$ cat config.mk
export PLATFORM = asap7
export DESIGN_NAME = ctrl_step_sequencer_flat
export DESIGN_NICKNAME = d
export VERILOG_FILES = /design/src/rtl/ctrl_step_sequencer_pkg.sv /design/src/rtl/ctrl_step_sequencer_if.sv /design/src/rtl/ctrl_step_sequencer_decode.sv /design/src/rtl/ctrl_step_sequencer.sv /design/src/flat_wrapper.sv
export SDC_FILE = /design/constraint.sdc
export NUM_CORES = 1
export LEC_CHECK = 0
export BUFFER_PORTS_ARGS = -buffer_cell BUFx2_ASAP7_75t_R
export CAP_MARGIN = 20
export CORE_UTILIZATION = 36
export CORNER = BC
export DETAILED_ROUTE_END_ITERATION = 8
export PLACE_DENSITY = 0.65
export SLEW_MARGIN = 10
export SYNTH_ARGS = -nofsm -noshare
export SYNTH_HDL_FRONTEND = slang
export SYNTH_HIERARCHICAL = 1
export SYNTH_MINIMUM_KEEP_SIZE = 0
export SYNTH_SLANG_ARGS = --single-unit
$ cat constraint.sdc
# times in ps, capacitances in fF
create_clock -name clk -period 660 [get_ports clk]
set_input_delay 99 -clock clk [delete_from_list [all_inputs] [get_ports clk]]
set_output_delay 99 -clock clk [all_outputs]
set_load 3 [all_outputs]
$ cat src/rtl/ctrl_step_sequencer_pkg.sv
// Shared definitions for the hardwired control sequencer: opcodes, ALU selects, FSM states, strobe bundle.
// Latency: none (declarations only).
// Backpressure: none (declarations only).
package cpu_ctrl_pkg;

    // Opcode field values (IR[31:27])
    localparam logic [4:0] OP_LD   = 5'b00000;
    localparam logic [4:0] OP_LDI  = 5'b00001;
    localparam logic [4:0] OP_ST   = 5'b00010;
    localparam logic [4:0] OP_ADD  = 5'b00011;
    localparam logic [4:0] OP_SUB  = 5'b00100;
    localparam logic [4:0] OP_AND  = 5'b00101;
    localparam logic [4:0] OP_OR   = 5'b00110;
    localparam logic [4:0] OP_SHR  = 5'b00111;
    localparam logic [4:0] OP_SHRA = 5'b01000;
    localparam logic [4:0] OP_SHL  = 5'b01001;
    localparam logic [4:0] OP_ROR  = 5'b01010;
    localparam logic [4:0] OP_ROL  = 5'b01011;
    localparam logic [4:0] OP_ADDI = 5'b01100;
    localparam logic [4:0] OP_ANDI = 5'b01101;
    localparam logic [4:0] OP_ORI  = 5'b01110;
    localparam logic [4:0] OP_BR   = 5'b10010;
    localparam logic [4:0] OP_NOP  = 5'b11010;
    localparam logic [4:0] OP_HALT = 5'b11011;

    // ALU operation selects
    localparam logic [4:0] ALU_ADD = 5'b00011;
    localparam logic [4:0] ALU_AND = 5'b00101;
    localparam logic [4:0] ALU_OR  = 5'b00110;

    typedef enum logic [1:0] {
        ST_IDLE = 2'd0,
        ST_EXEC = 2'd1,
        ST_HALT = 2'd2
    } state_t;

    // One bit per datapath control strobe
    typedef struct packed {
        logic pc_out;
        logic mar_in;
        logic inc_pc;
        logic z_in;
        logic zlo_out;
        logic pc_in;
        logic mdr_read;
        logic mdr_in;
        logic mdr_out;
        logic ir_in;
        logic y_in;
        logic c_out;
        logic ba_out;
        logic gra;
        logic grb;
        logic grc;
        logic r_in;
        logic r_out;
        logic con_ff_in;
        logic wren;
    } strobes_t;

    function automatic logic is_rtype(input logic [4:0] op);
        return (op >= OP_ADD) && (op <= OP_ROL);
    endfunction

    function automatic logic is_imm(input logic [4:0] op);
        return (op == OP_ADDI) || (op == OP_ANDI) || (op == OP_ORI);
    endfunction

endpackage

$ cat src/rtl/ctrl_step_sequencer_if.sv
// Bundle between the sequencer and its surroundings: IR/CON_FF/memory inputs, datapath strobes and status.
// Latency: none (wires only).
// Backpressure: mem_ready is the only throttle; the sequencer drives, the datapath never pushes back otherwise.
interface ctrl_step_sequencer_if #(
    parameter int OPC_W    = 5,
    parameter int ALU_W    = 5,
    parameter int MAX_STEP = 7
);
    localparam int STEP_W = $clog2(MAX_STEP + 1);

    logic              run;
    logic [OPC_W-1:0]  opcode;
    logic              con_ff;
    logic              mem_ready;

    logic              pc_out;
    logic              mar_in;
    logic              inc_pc;
    logic              z_in;
    logic              zlo_out;
    logic              pc_in;
    logic              mdr_read;
    logic              mdr_in;
    logic              mdr_out;
    logic              ir_in;
    logic              y_in;
    logic              c_out;
    logic              ba_out;
    logic              gra;
    logic              grb;
    logic              grc;
    logic              r_in;
    logic              r_out;
    logic              con_ff_in;
    logic              wren;
    logic [ALU_W-1:0]  alu_sel;
    logic [STEP_W-1:0] step;
    logic              busy;
    logic              halted;
    logic              illegal;

    // Side that feeds the sequencer and consumes its strobes
    modport master (
        output run, opcode, con_ff, mem_ready,
        input  pc_out, mar_in, inc_pc, z_in, zlo_out, pc_in, mdr_read, mdr_in, mdr_out,
               ir_in, y_in, c_out, ba_out, gra, grb, grc, r_in, r_out, con_ff_in, wren,
               alu_sel, step, busy, halted, illegal
    );

    // The sequencer itself
    modport slave (
        input  run, opcode, con_ff, mem_ready,
        output pc_out, mar_in, inc_pc, z_in, zlo_out, pc_in, mdr_read, mdr_in, mdr_out,
               ir_in, y_in, c_out, ba_out, gra, grb, grc, r_in, r_out, con_ff_in, wren,
               alu_sel, step, busy, halted, illegal
    );
endinterface

$ cat src/rtl/ctrl_step_sequencer_decode.sv
// Combinational map of (opcode, step, con_ff) to the strobe bundle plus end/halt/wait/illegal flags.
// Latency: purely combinational, zero cycles.
// Backpressure: flags which steps are memory-wait steps; the caller decides whether to hold.
module ctrl_step_decode
    import cpu_ctrl_pkg::*;
#(
    parameter int OPC_W  = 5,
    parameter int ALU_W  = 5,
    parameter int STEP_W = 3
) (
    input  logic [OPC_W-1:0]  opcode_i,
    input  logic [STEP_W-1:0] step_i,
    input  logic              con_ff_i,
    output strobes_t          strb_o,
    output logic [ALU_W-1:0]  alu_sel_o,
    output logic              last_o,
    output logic              mem_wait_o,
    output logic              halt_o,
    output logic              illegal_o
);
    logic [4:0]  op;
    logic [31:0] t;

    assign op = 5'(opcode_i);
    assign t  = 32'(step_i);

    // Fetch steps are opcode-independent; from T3 the opcode class selects the microsteps
    always_comb begin
        strb_o     = '0;
        alu_sel_o  = '0;
        last_o     = 1'b0;
        mem_wait_o = 1'b0;
        halt_o     = 1'b0;
        illegal_o  = 1'b0;
        case (t)
            0: begin
                strb_o.pc_out = 1'b1;
                strb_o.mar_in = 1'b1;
                strb_o.inc_pc = 1'b1;
                strb_o.z_in   = 1'b1;
            end
            1: begin
                strb_o.zlo_out  = 1'b1;
                strb_o.pc_in    = 1'b1;
                strb_o.mdr_read = 1'b1;
                strb_o.mdr_in   = 1'b1;
                mem_wait_o      = 1'b1;
            end
            2: begin
                strb_o.mdr_out = 1'b1;
                strb_o.ir_in   = 1'b1;
            end
            default: begin
                if (op == OP_LD || op == OP_LDI || op == OP_ST) begin
                    case (t)
                        3: begin
                            strb_o.grb    = 1'b1;
                            strb_o.ba_out = 1'b1;
                            strb_o.y_in   = 1'b1;
                        end
                        4: begin
                            strb_o.c_out = 1'b1;
                            strb_o.z_in  = 1'b1;
                            alu_sel_o    = ALU_W'(ALU_ADD);
                        end
                        5: begin
                            strb_o.zlo_out = 1'b1;
                            if (op == OP_LDI) begin
                                strb_o.gra  = 1'b1;
                                strb_o.r_in = 1'b1;
                                last_o      = 1'b1;
                            end else begin
                                strb_o.mar_in = 1'b1;
                            end
                        end
                        6: begin
                            if (op == OP_LD) begin
                                strb_o.mdr_read = 1'b1;
                                strb_o.mdr_in   = 1'b1;
                                mem_wait_o      = 1'b1;
                            end else begin
                                strb_o.gra    = 1'b1;
                                strb_o.r_out  = 1'b1;
                                strb_o.mdr_in = 1'b1;
                            end
                        end
                        7: begin
                            last_o = 1'b1;
                            if (op == OP_LD) begin
                                strb_o.mdr_out = 1'b1;
                                strb_o.gra     = 1'b1;
                                strb_o.r_in    = 1'b1;
                            end else begin
                                strb_o.wren = 1'b1;
                                mem_wait_o  = 1'b1;
                            end
                        end
                        default: last_o = 1'b1;
                    endcase
                end else if (is_rtype(op) || is_imm(op)) begin
                    case (t)
                        3: begin
                            strb_o.grb   = 1'b1;
                            strb_o.r_out = 1'b1;
                            strb_o.y_in  = 1'b1;
                        end
                        4: begin
                            strb_o.z_in = 1'b1;
                            if (is_rtype(op)) begin
                                strb_o.grc   = 1'b1;
                                strb_o.r_out = 1'b1;
                                alu_sel_o    = ALU_W'(op);
                            end else begin
                                strb_o.c_out = 1'b1;
                                if (op == OP_ADDI)
                                    alu_sel_o = ALU_W'(ALU_ADD);
                                else if (op == OP_ANDI)
                                    alu_sel_o = ALU_W'(ALU_AND);
                                else
                                    alu_sel_o = ALU_W'(ALU_OR);
                            end
                        end
                        5: begin
                            strb_o.zlo_out = 1'b1;
                            strb_o.gra     = 1'b1;
                            strb_o.r_in    = 1'b1;
                            last_o         = 1'b1;
                        end
                        default: last_o = 1'b1;
                    endcase
                end else if (op == OP_BR) begin
                    case (t)
                        3: begin
                            strb_o.gra       = 1'b1;
                            strb_o.r_out     = 1'b1;
                            strb_o.con_ff_in = 1'b1;
                        end
                        4: begin
                            strb_o.pc_out = 1'b1;
                            strb_o.y_in   = 1'b1;
                        end
                        5: begin
                            strb_o.c_out = 1'b1;
                            strb_o.z_in  = 1'b1;
                            alu_sel_o    = ALU_W'(ALU_ADD);
                        end
                        6: begin
                            // Branch target is only loaded when the condition holds
                            strb_o.zlo_out = con_ff_i;
                            strb_o.pc_in   = con_ff_i;
                            last_o         = 1'b1;
                        end
                        default: last_o = 1'b1;
                    endcase
                end else if (op == OP_NOP) begin
                    last_o = 1'b1;
                end else if (op == OP_HALT) begin
                    halt_o = 1'b1;
                end else begin
                    // Unknown opcode: flag it once in T3 and retire like a nop
                    illegal_o = (t == 32'd3);
                    last_o    = 1'b1;
                end
            end
        endcase
    end
endmodule

$ cat src/rtl/ctrl_step_sequencer.sv
// Hardwired control sequencer: IDLE -> EXEC T0..TMAX_STEP (fetch then per-opcode microsteps) -> IDLE/T0, or HALT.
// Latency: one step per clock; ld/st 8, br 7, ldi/ALU 6, nop 4 cycles. Outputs are Moore, decoded from registered state.
// Backpressure: with CTRL_SEQ_MEM_WAIT_EN defined, memory steps hold until mem_ready=1; otherwise mem_ready is ignored.
module ctrl_step_sequencer
    import cpu_ctrl_pkg::*;
#(
    parameter int OPC_W    = 5,
    parameter int ALU_W    = 5,
    parameter int MAX_STEP = 7
) (
    input logic                 clk,
    input logic                 clr,
    ctrl_step_sequencer_if.slave bus
);
    localparam int                STEP_W    = $clog2(MAX_STEP + 1);
    localparam logic [STEP_W-1:0] STEP_LAST = STEP_W'(MAX_STEP);

    state_t            state_q, state_d;
    logic [STEP_W-1:0] step_q, step_d;

    strobes_t          dec_strb;
    logic [ALU_W-1:0]  dec_alu;
    logic              dec_last;
    logic              dec_mem_wait;
    logic              dec_halt;
    logic              dec_illegal;
    logic              stall;
    logic              end_instr;

    strobes_t          out_strb;
    logic [ALU_W-1:0]  out_alu;
    logic              out_illegal;

    ctrl_step_decode #(
        .OPC_W  (OPC_W),
        .ALU_W  (ALU_W),
        .STEP_W (STEP_W)
    ) u_decode (
        .opcode_i   (bus.opcode),
        .step_i     (step_q),
        .con_ff_i   (bus.con_ff),
        .strb_o     (dec_strb),
        .alu_sel_o  (dec_alu),
        .last_o     (dec_last),
        .mem_wait_o (dec_mem_wait),
        .halt_o     (dec_halt),
        .illegal_o  (dec_illegal)
    );

`ifdef CTRL_SEQ_MEM_WAIT_EN
    assign stall = dec_mem_wait & ~bus.mem_ready;
`else
    logic unused_mem;
    assign unused_mem = bus.mem_ready ^ dec_mem_wait;
    assign stall      = 1'b0;
`endif

    // The last counter value always retires the instruction, whatever the opcode table says
    assign end_instr = dec_last | (step_q == STEP_LAST);

    // State and step registers; clr clears them immediately, even mid-step or mid-stall
    always_ff @(posedge clk or posedge clr) begin
        if (clr) begin
            state_q <= ST_IDLE;
            step_q  <= '0;
        end else begin
            state_q <= state_d;
            step_q  <= step_d;
        end
    end

    // Next state: start on run, advance unless stalled, retire to T0 or IDLE, latch into HALT
    always_comb begin
        state_d = state_q;
        step_d  = step_q;
        case (state_q)
            ST_IDLE: begin
                if (bus.run) begin
                    state_d = ST_EXEC;
                    step_d  = '0;
                end
            end
            ST_EXEC: begin
                if (stall) begin
                    step_d = step_q;
                end else if (dec_halt) begin
                    state_d = ST_HALT;
                    step_d  = '0;
                end else if (end_instr) begin
                    state_d = bus.run ? ST_EXEC : ST_IDLE;
                    step_d  = '0;
                end else begin
                    step_d = step_q + STEP_W'(1);
                end
            end
            ST_HALT: begin
                state_d = ST_HALT;
                step_d  = '0;
            end
            default: begin
                state_d = ST_IDLE;
                step_d  = '0;
            end
        endcase
    end

    // Outputs: decoded strobes only while executing, everything quiet in IDLE and HALT
    always_comb begin
        out_strb    = '0;
        out_alu     = '0;
        out_illegal = 1'b0;
        if (state_q == ST_EXEC) begin
            out_strb    = dec_strb;
            out_alu     = dec_alu;
            out_illegal = dec_illegal;
        end
    end

    assign bus.pc_out    = out_strb.pc_out;
    assign bus.mar_in    = out_strb.mar_in;
    assign bus.inc_pc    = out_strb.inc_pc;
    assign bus.z_in      = out_strb.z_in;
    assign bus.zlo_out   = out_strb.zlo_out;
    assign bus.pc_in     = out_strb.pc_in;
    assign bus.mdr_read  = out_strb.mdr_read;
    assign bus.mdr_in    = out_strb.mdr_in;
    assign bus.mdr_out   = out_strb.mdr_out;
    assign bus.ir_in     = out_strb.ir_in;
    assign bus.y_in      = out_strb.y_in;
    assign bus.c_out     = out_strb.c_out;
    assign bus.ba_out    = out_strb.ba_out;
    assign bus.gra       = out_strb.gra;
    assign bus.grb       = out_strb.grb;
    assign bus.grc       = out_strb.grc;
    assign bus.r_in      = out_strb.r_in;
    assign bus.r_out     = out_strb.r_out;
    assign bus.con_ff_in = out_strb.con_ff_in;
    assign bus.wren      = out_strb.wren;
    assign bus.alu_sel   = out_alu;
    assign bus.step      = step_q;
    assign bus.busy      = (state_q == ST_EXEC);
    assign bus.halted    = (state_q == ST_HALT);
    assign bus.illegal   = out_illegal;
endmodule

$ cat src/flat_wrapper.sv
// flat-port wrapper written by rule: the top's interface ports become plain ports
module ctrl_step_sequencer_flat import cpu_ctrl_pkg::*;
#(
    parameter int OPC_W    = 5,
    parameter int ALU_W    = 5,
    parameter int MAX_STEP = 7
)
  (clk, clr, bus_run, bus_opcode, bus_con_ff, bus_mem_ready, bus_pc_out, bus_mar_in, bus_inc_pc, bus_z_in, bus_zlo_out, bus_pc_in, bus_mdr_read, bus_mdr_in, bus_mdr_out, bus_ir_in, bus_y_in, bus_c_out, bus_ba_out, bus_gra, bus_grb, bus_grc, bus_r_in, bus_r_out, bus_con_ff_in, bus_wren, bus_alu_sel, bus_step, bus_busy, bus_halted, bus_illegal);
  ctrl_step_sequencer_if #(.OPC_W(OPC_W), .ALU_W(ALU_W), .MAX_STEP(MAX_STEP)) bus_i ();
  input logic clk;
  input logic clr;
  input wire logic [$bits(bus_i.run)-1:0] bus_run;
  input wire logic [$bits(bus_i.opcode)-1:0] bus_opcode;
  input wire logic [$bits(bus_i.con_ff)-1:0] bus_con_ff;
  input wire logic [$bits(bus_i.mem_ready)-1:0] bus_mem_ready;
  output wire logic [$bits(bus_i.pc_out)-1:0] bus_pc_out;
  output wire logic [$bits(bus_i.mar_in)-1:0] bus_mar_in;
  output wire logic [$bits(bus_i.inc_pc)-1:0] bus_inc_pc;
  output wire logic [$bits(bus_i.z_in)-1:0] bus_z_in;
  output wire logic [$bits(bus_i.zlo_out)-1:0] bus_zlo_out;
  output wire logic [$bits(bus_i.pc_in)-1:0] bus_pc_in;
  output wire logic [$bits(bus_i.mdr_read)-1:0] bus_mdr_read;
  output wire logic [$bits(bus_i.mdr_in)-1:0] bus_mdr_in;
  output wire logic [$bits(bus_i.mdr_out)-1:0] bus_mdr_out;
  output wire logic [$bits(bus_i.ir_in)-1:0] bus_ir_in;
  output wire logic [$bits(bus_i.y_in)-1:0] bus_y_in;
  output wire logic [$bits(bus_i.c_out)-1:0] bus_c_out;
  output wire logic [$bits(bus_i.ba_out)-1:0] bus_ba_out;
  output wire logic [$bits(bus_i.gra)-1:0] bus_gra;
  output wire logic [$bits(bus_i.grb)-1:0] bus_grb;
  output wire logic [$bits(bus_i.grc)-1:0] bus_grc;
  output wire logic [$bits(bus_i.r_in)-1:0] bus_r_in;
  output wire logic [$bits(bus_i.r_out)-1:0] bus_r_out;
  output wire logic [$bits(bus_i.con_ff_in)-1:0] bus_con_ff_in;
  output wire logic [$bits(bus_i.wren)-1:0] bus_wren;
  output wire logic [$bits(bus_i.alu_sel)-1:0] bus_alu_sel;
  output wire logic [$bits(bus_i.step)-1:0] bus_step;
  output wire logic [$bits(bus_i.busy)-1:0] bus_busy;
  output wire logic [$bits(bus_i.halted)-1:0] bus_halted;
  output wire logic [$bits(bus_i.illegal)-1:0] bus_illegal;
  assign bus_i.run = bus_run;
  assign bus_i.opcode = bus_opcode;
  assign bus_i.con_ff = bus_con_ff;
  assign bus_i.mem_ready = bus_mem_ready;
  assign bus_pc_out = bus_i.pc_out;
  assign bus_mar_in = bus_i.mar_in;
  assign bus_inc_pc = bus_i.inc_pc;
  assign bus_z_in = bus_i.z_in;
  assign bus_zlo_out = bus_i.zlo_out;
  assign bus_pc_in = bus_i.pc_in;
  assign bus_mdr_read = bus_i.mdr_read;
  assign bus_mdr_in = bus_i.mdr_in;
  assign bus_mdr_out = bus_i.mdr_out;
  assign bus_ir_in = bus_i.ir_in;
  assign bus_y_in = bus_i.y_in;
  assign bus_c_out = bus_i.c_out;
  assign bus_ba_out = bus_i.ba_out;
  assign bus_gra = bus_i.gra;
  assign bus_grb = bus_i.grb;
  assign bus_grc = bus_i.grc;
  assign bus_r_in = bus_i.r_in;
  assign bus_r_out = bus_i.r_out;
  assign bus_con_ff_in = bus_i.con_ff_in;
  assign bus_wren = bus_i.wren;
  assign bus_alu_sel = bus_i.alu_sel;
  assign bus_step = bus_i.step;
  assign bus_busy = bus_i.busy;
  assign bus_halted = bus_i.halted;
  assign bus_illegal = bus_i.illegal;
  ctrl_step_sequencer #(.OPC_W(OPC_W), .ALU_W(ALU_W), .MAX_STEP(MAX_STEP)) u_core (.clk(clk), .clr(clr), .bus(bus_i));
endmodule
==> metrics.md, run 1 <==
| Metric | Value |
|---|---|
| Share of post-route cells with drive strength above 1 | `between 40% and 50%` |
| Final setup violating endpoints | `0` |
| Clock Latency Late Sink | `between 20 and 30 ps` |
| Vias | `between 1.5k and 2k` |
| Reg clk slew, reported paths | `between 9 and 10 ps` |
| Placed inst area | `roughly 20 um2` |
| First-pass GRT wire length | `665 um` |
| Clk network pwr share | `~5.9%` |
| Antenna cell count | `0` |
| Final GP Congestion | `0.495` |
| I/O Buffers | `38` |
| CTS Root Cell | `BUFx2` |
| Synthesized area | `between 15 and 20 um2` |
| Arrival time at the worst endpoint | `between 200 and 300 ps` |
| Overall Global Routing Usage | `under 10%` |
| Routed wire per std cell | `1.64 um` |
| Finished Cell Area | `approximately 20 um2` |
| Fmax | `around 2700 MHz` |
| WP data required | `between 500 and 600 ps` |
| Die Y | `~9.1 um` |
| H-tree Lvls | `1` |
| Final hold vios | `0` |
| Sw frac | `51.8%` |
| Via/cell ratio | `roughly 6.3` |
| Initial Util | `38.1%` |
| HP Class | `flip-flop to flip-flop` |
| Startpoint types | `flip-flop` |
| Final net count | `~210` |
| Slew Limit Fails | `0` |
| Post-placement cell count | `241` |
| Die ar. | `82.4 um2` |
| Post-DP HPWL | `between 300 and 400 um` |
| Final min period | `373 ps` |
| CTS Sinks | `5` |
| Worst Skew | `around 1.3 ps` |
| Sw power | `around 0.00011 W` |
| GR M4 Demand/Resource | `under 10%` |
| Combinational power share | `slightly above 80%` |
| Syn Inst Count | `between 150 and 200` |
| Final worst-path cycle share | `a little under three fifths` |
| Ports | `41` |
| Core Region | `approximately 47 um2` |
| Detail Route Antenna Nets | `0` |
| Leak | `about 12 nW` |
| Critical path type | `flip-flop to output port` |
| Internal Pwr Total | `0.000103 W` |
| CTS hold repair buffers | `0` |
| Initial DRC Count | `52` |
| Sequential fraction of design power | `between 10% and 20%` |
| CTS tree | `built` |
| # DRC | `0` |
| Status | `finished clean` |
| CP max FO | `18` |
| GR Util M3 | `roughly an eighth` |
| Pin count of the biggest net entering global routing | `32` |
| Worst VDD drop | `1.72 mV` |
| Setup_tns | `0 ps` |
| Layout overhead on the synthesized area | `13.4%` |
| Gr ovfl total | `0` |
| Postcts setup bufs | `0` |
| Row cnt | `25` |
| Syn. warnings | `34` |
| Rel. slew slack | `between 50% and 60%` |
| CTS max path bufs | `2` |
| Worst hold slack | `approximately 47 ps` |
| Max cap viols | `0` |
| Pwr Total | `around 0.00021 W` |
| Drt total wl | `~400 um` |
| RSZ-0062 raised after global routing | `false` |
| Non-Filler Instances | `between 200 and 250` |
| PwrDens | `10400 nW/um2` |
| CP Capture Type | `output port` |
| Post-CTS Resized | `0` |
| Mapped Avg Cell Area | `0.107 um2` |
| Vias in the first global route | `roughly 1.5k` |
| GRT busiest layer | `M2` |
| Number of CTS-inserted buffers | `3` |
| Die Width | `9.08 um` |
| Global routing M2 resource utilization | `14.3%` |
| Detailed-router iteration count before antenna repair | `4` |
| Worst Tran Pin Value | `~160 ps` |
==> power by group through the flow <==
| stage | Combinational (W) | Sequential (W) | Clock, W |
|---|---|---|---|
| 2_1_floorplan | 0.000162 | 0.0000242 | 0 |
| 3_3_place_gp | 0.000175 | 0.0000253 | 0 |
| 3_5_place_dp | 0.000176 | 0.0000254 | 0 |
| 4_1_cts | 0.000176 | 0.0000252 | 0.0000129 |
| 5_1_grt | 0.000183 | 0.0000258 | 0.0000136 |
| 6_report | 0.000175 | 0.0000253 | 0.0000126 |
==> routing by layer <==
metal / part of all wire (%) / wire (um)
M3: 46 / 183
M6: 0 / 0
M7: 0 / 0
M2: 39 / 157
M4: 11 / 43
M5: 4.0 / 16
==> cells in the final DEF, fill, tap and decap left out, types with 5 or more instances in the layout <==
master / instances
AND2x2: 12
AND3x1: 20
AND3x2: 10
AO21x1: 7
BUFx2: 42
DFFASRHQNx1: 5
INVx1: 15
NAND2x1: 6
NOR2x1: 7
OAI21x1: 5
OR3x1: 14
OR4x1: 7
TIEHIx1: 5
==> stage by stage <==
stage,utilization [%],worst slack [ps]
finish,43.2,287
global route,43.2,273
CTS,43.2,287
detailed placement,42.6,293
global placement,42.6,293
floorplan,-,330
==> critical path: stages, from the launching register on <==
cell         delay [ps]
DFFASRHQNx1          55
INVx1                51
INVx1                31
OR5x1                36
AO21x2               23
NAND2x1              12
AND3x1               19
BUFx2                18
==> flip-flops by register name, indices dropped and copies added (netlist names) <==
name             cells
u_core/state_q       2
u_core/bus.step      3
==> path summary, 6_finish.rpt <==
path	from	end	slack [ps]	depth (start not counted)
min in group asynchronous	clr	u_core/bus.step[2]	76	2
worst max register to register	u_core/bus.step[1]	u_core/bus.step[1]	395	7
max in group asynchronous	clr	u_core/bus.step[0]	573	2
worst min register to register	u_core/bus.step[2]	u_core/bus.step[2]	47	1
worst min-delay path	u_core/bus.step[2]	u_core/bus.step[2]	47	1
worst max-delay path	u_core/bus.step[0]	bus_c_out	287	7
==> final cells by class <==
class | count | area [um2]
clock buffers | 4 | 0.292
flip-flops and latches | 5 | 1.90
tie cells | 6 | 0.262
repair buffers | 38 | 2.77
multi-input cells | 124 | 12.9
inverters | 18 | 0.875
fillers | 288 | 26.9
well taps | 50 | 1.46
(Power assumes the default switching activity.)
==> run 2, diff against run 1 <==
clock period = 355 ps   (was 660 ps; I/O delays follow)
==> metrics.md, run 2 (synthesis results as in run 1) <==
| Metric | Value |
|---|---|
| Reg clk slew, reported paths | `a little over 9 ps` |
| Layout overhead on the synthesized area | `14.9%` |
| Gr ovfl total | `0` |
| Final WS setup | `~46 ps` |
| Postcts setup bufs | `0` |
| H-tree Lvls | `1` |
| CTS Root Cell | `BUFx2` |
| CP max FO | `14` |
| Routed wire per std cell | `1.62 um` |
| First-pass GRT wire length | `roughly 650 um` |
| Worst r2r src | `u_core/bus.step[1]` |
| Pwr Total | `between 0.0004 and 0.0005 W` |
| # DRC | `0` |
| Final worst-path cycle share | `between 80 and 90%` |
| Status | `finished clean` |
| CTS tree | `built` |
| CP startpoint | `u_core/bus.step[0]` |
| Number of CTS-inserted buffers | `3` |
| Startpoint types | `flip-flop` |
| Ports | `roughly 40` |
| Slew Limit Fails | `0` |
| Critical path type | `flip-flop to output port` |
| I/O Buffers | `38` |
| Post-CTS Resized | `0` |
| Cells on worst reg2reg path | `7` |
| CTS Sinks | `5` |
| Initial Util | `about two fifths` |
| Drt total wl | `401 um` |
| Final setup violating endpoints | `0` |
| Commonest non-fill, non-tap cell in the layout | `BUFx2` |
| Setup_tns | `0 ps` |
| RSZ-0062 raised after global routing | `false` |
| Finished Cell Area | `between 20 and 25 um2` |
| Overall Global Routing Usage | `approximately 6.2%` |
| Vias in the first global route | `approximately 1.4k` |
| Worst Tran Pin Value | `around 160 ps` |
| Vias | `1574` |
| Die Y | `9.08 um` |
| Initial DRC Count | `57` |
| Die ar. | `just over 80 um2` |
| Largest register FFs | `3` |
| Post-DP HPWL | `315 um` |
| HP Class | `primary input to asynchronous set/reset pin` |
| Detail Route Antenna Nets | `0` |
| Place WS | `~76 ps` |
| Final GP Congestion | `between 0.5 and 0.6` |
| Via/cell ratio | `between 6 and 7` |
| Die Width | `about 9 um` |
| Rel. slew slack | `between 50% and 60%` |
| PwrDens | `about 19000 nW/um2` |
| Final min period | `a little over 300 ps` |
| CP Capture Type | `output port` |
| Worst VDD drop | `~2.6 mV` |
| CTS hold repair buffers | `0` |
| Fmax | `between 3000 and 4000 MHz` |
| Leak | `roughly 13 nW` |
| CTS max path bufs | `2` |
| Final net count | `209` |
| Share of post-route cells with drive strength above 1 | `43.9%` |
| Max cap viols | `0` |
| WP data required | `approximately 300 ps` |
| Detailed-router iteration count before antenna repair | `2` |
| Arrival time at the worst endpoint | `255 ps` |
| Pin count of the biggest net entering global routing | `32` |
| Placed inst area | `a little over 20 um2` |
| Worst Skew | `~1.1 ps` |
| Row cnt | `25` |
| Antenna cell count | `0` |
| Core Region | `~47 um2` |
| Most frequent cells in the layout | `42 x BUFx2, 20 x AND3x1, 15 x INVx1` |
| Final hold vios | `0` |
| Clock Latency Late Sink | `roughly 26 ps` |
==> run 2: cell count changes in the layout (fill, tap and decap cells not counted) <==
| cell | delta |
|---|---|
| BUFx3 | +3 |
==> run 2: worst max-delay path: stages (launching register included) <==
cell and delay [ps]:
DFFASRHQNx1 54, INVx1 22, BUFx3 27, OR3x1 39
OR4x1 34, NAND3x1 12, AND3x2 21, BUFx2 17
==> run 2: routing by layer <==
| metal | GRT usage, % | vias to the layer above | wire length, um |
|---|---|---|---|
| M1 | - | 647 | - |
| M2 | 15.0 | 839 | 169 |
| M3 | 11.0 | 69 | 179 |
| M4 | 2.43 | 19 | 35 |
| M5 | 1.68 | 0 | 16 |
| M6 | 0 | 0 | 0 |
| M7 | 0 | - | 0 |
==> run 2: final timing paths <==
check,end,slack (ps)
worst max-delay path,bus_alu_sel[1],46
worst max register to register,u_core/bus.step[1],89
min in group clk,u_core/bus.step[2],47
max in group asynchronous,u_core/bus.step[2],315
worst min register to register,u_core/bus.step[2],47
worst min-delay path,u_core/bus.step[1],30
==> run 2: power by group <==
part	switching (W)	leakage [nW]	internal (W)
Sequential	0.0000155	0.560	0.0000317
Combinational	0.000182	11.9	0.000150
Clock	0.00000877	0.174	0.0000147
Total	0.000207	12.7	0.000196
==> run 2: stage by stage <==
step	utilization, %	hold slack, ps	cells
global placement	43.1	46.1	244
detailed placement	43.1	46.4	244
CTS	43.8	30.3	248
global route	43.8	30.2	248
floorplan	-	44.1	173
finish	43.8	30.5	248
==> run 2: layout make-up <==
class	count	area [um2]
fillers	297	26.7
well taps	50	1.46
flip-flops and latches	5	1.90
repair buffers	41	3.03
tie cells	6	0.262
inverters	18	0.875
clock buffers	4	0.292
multi-input cells	124	12.9
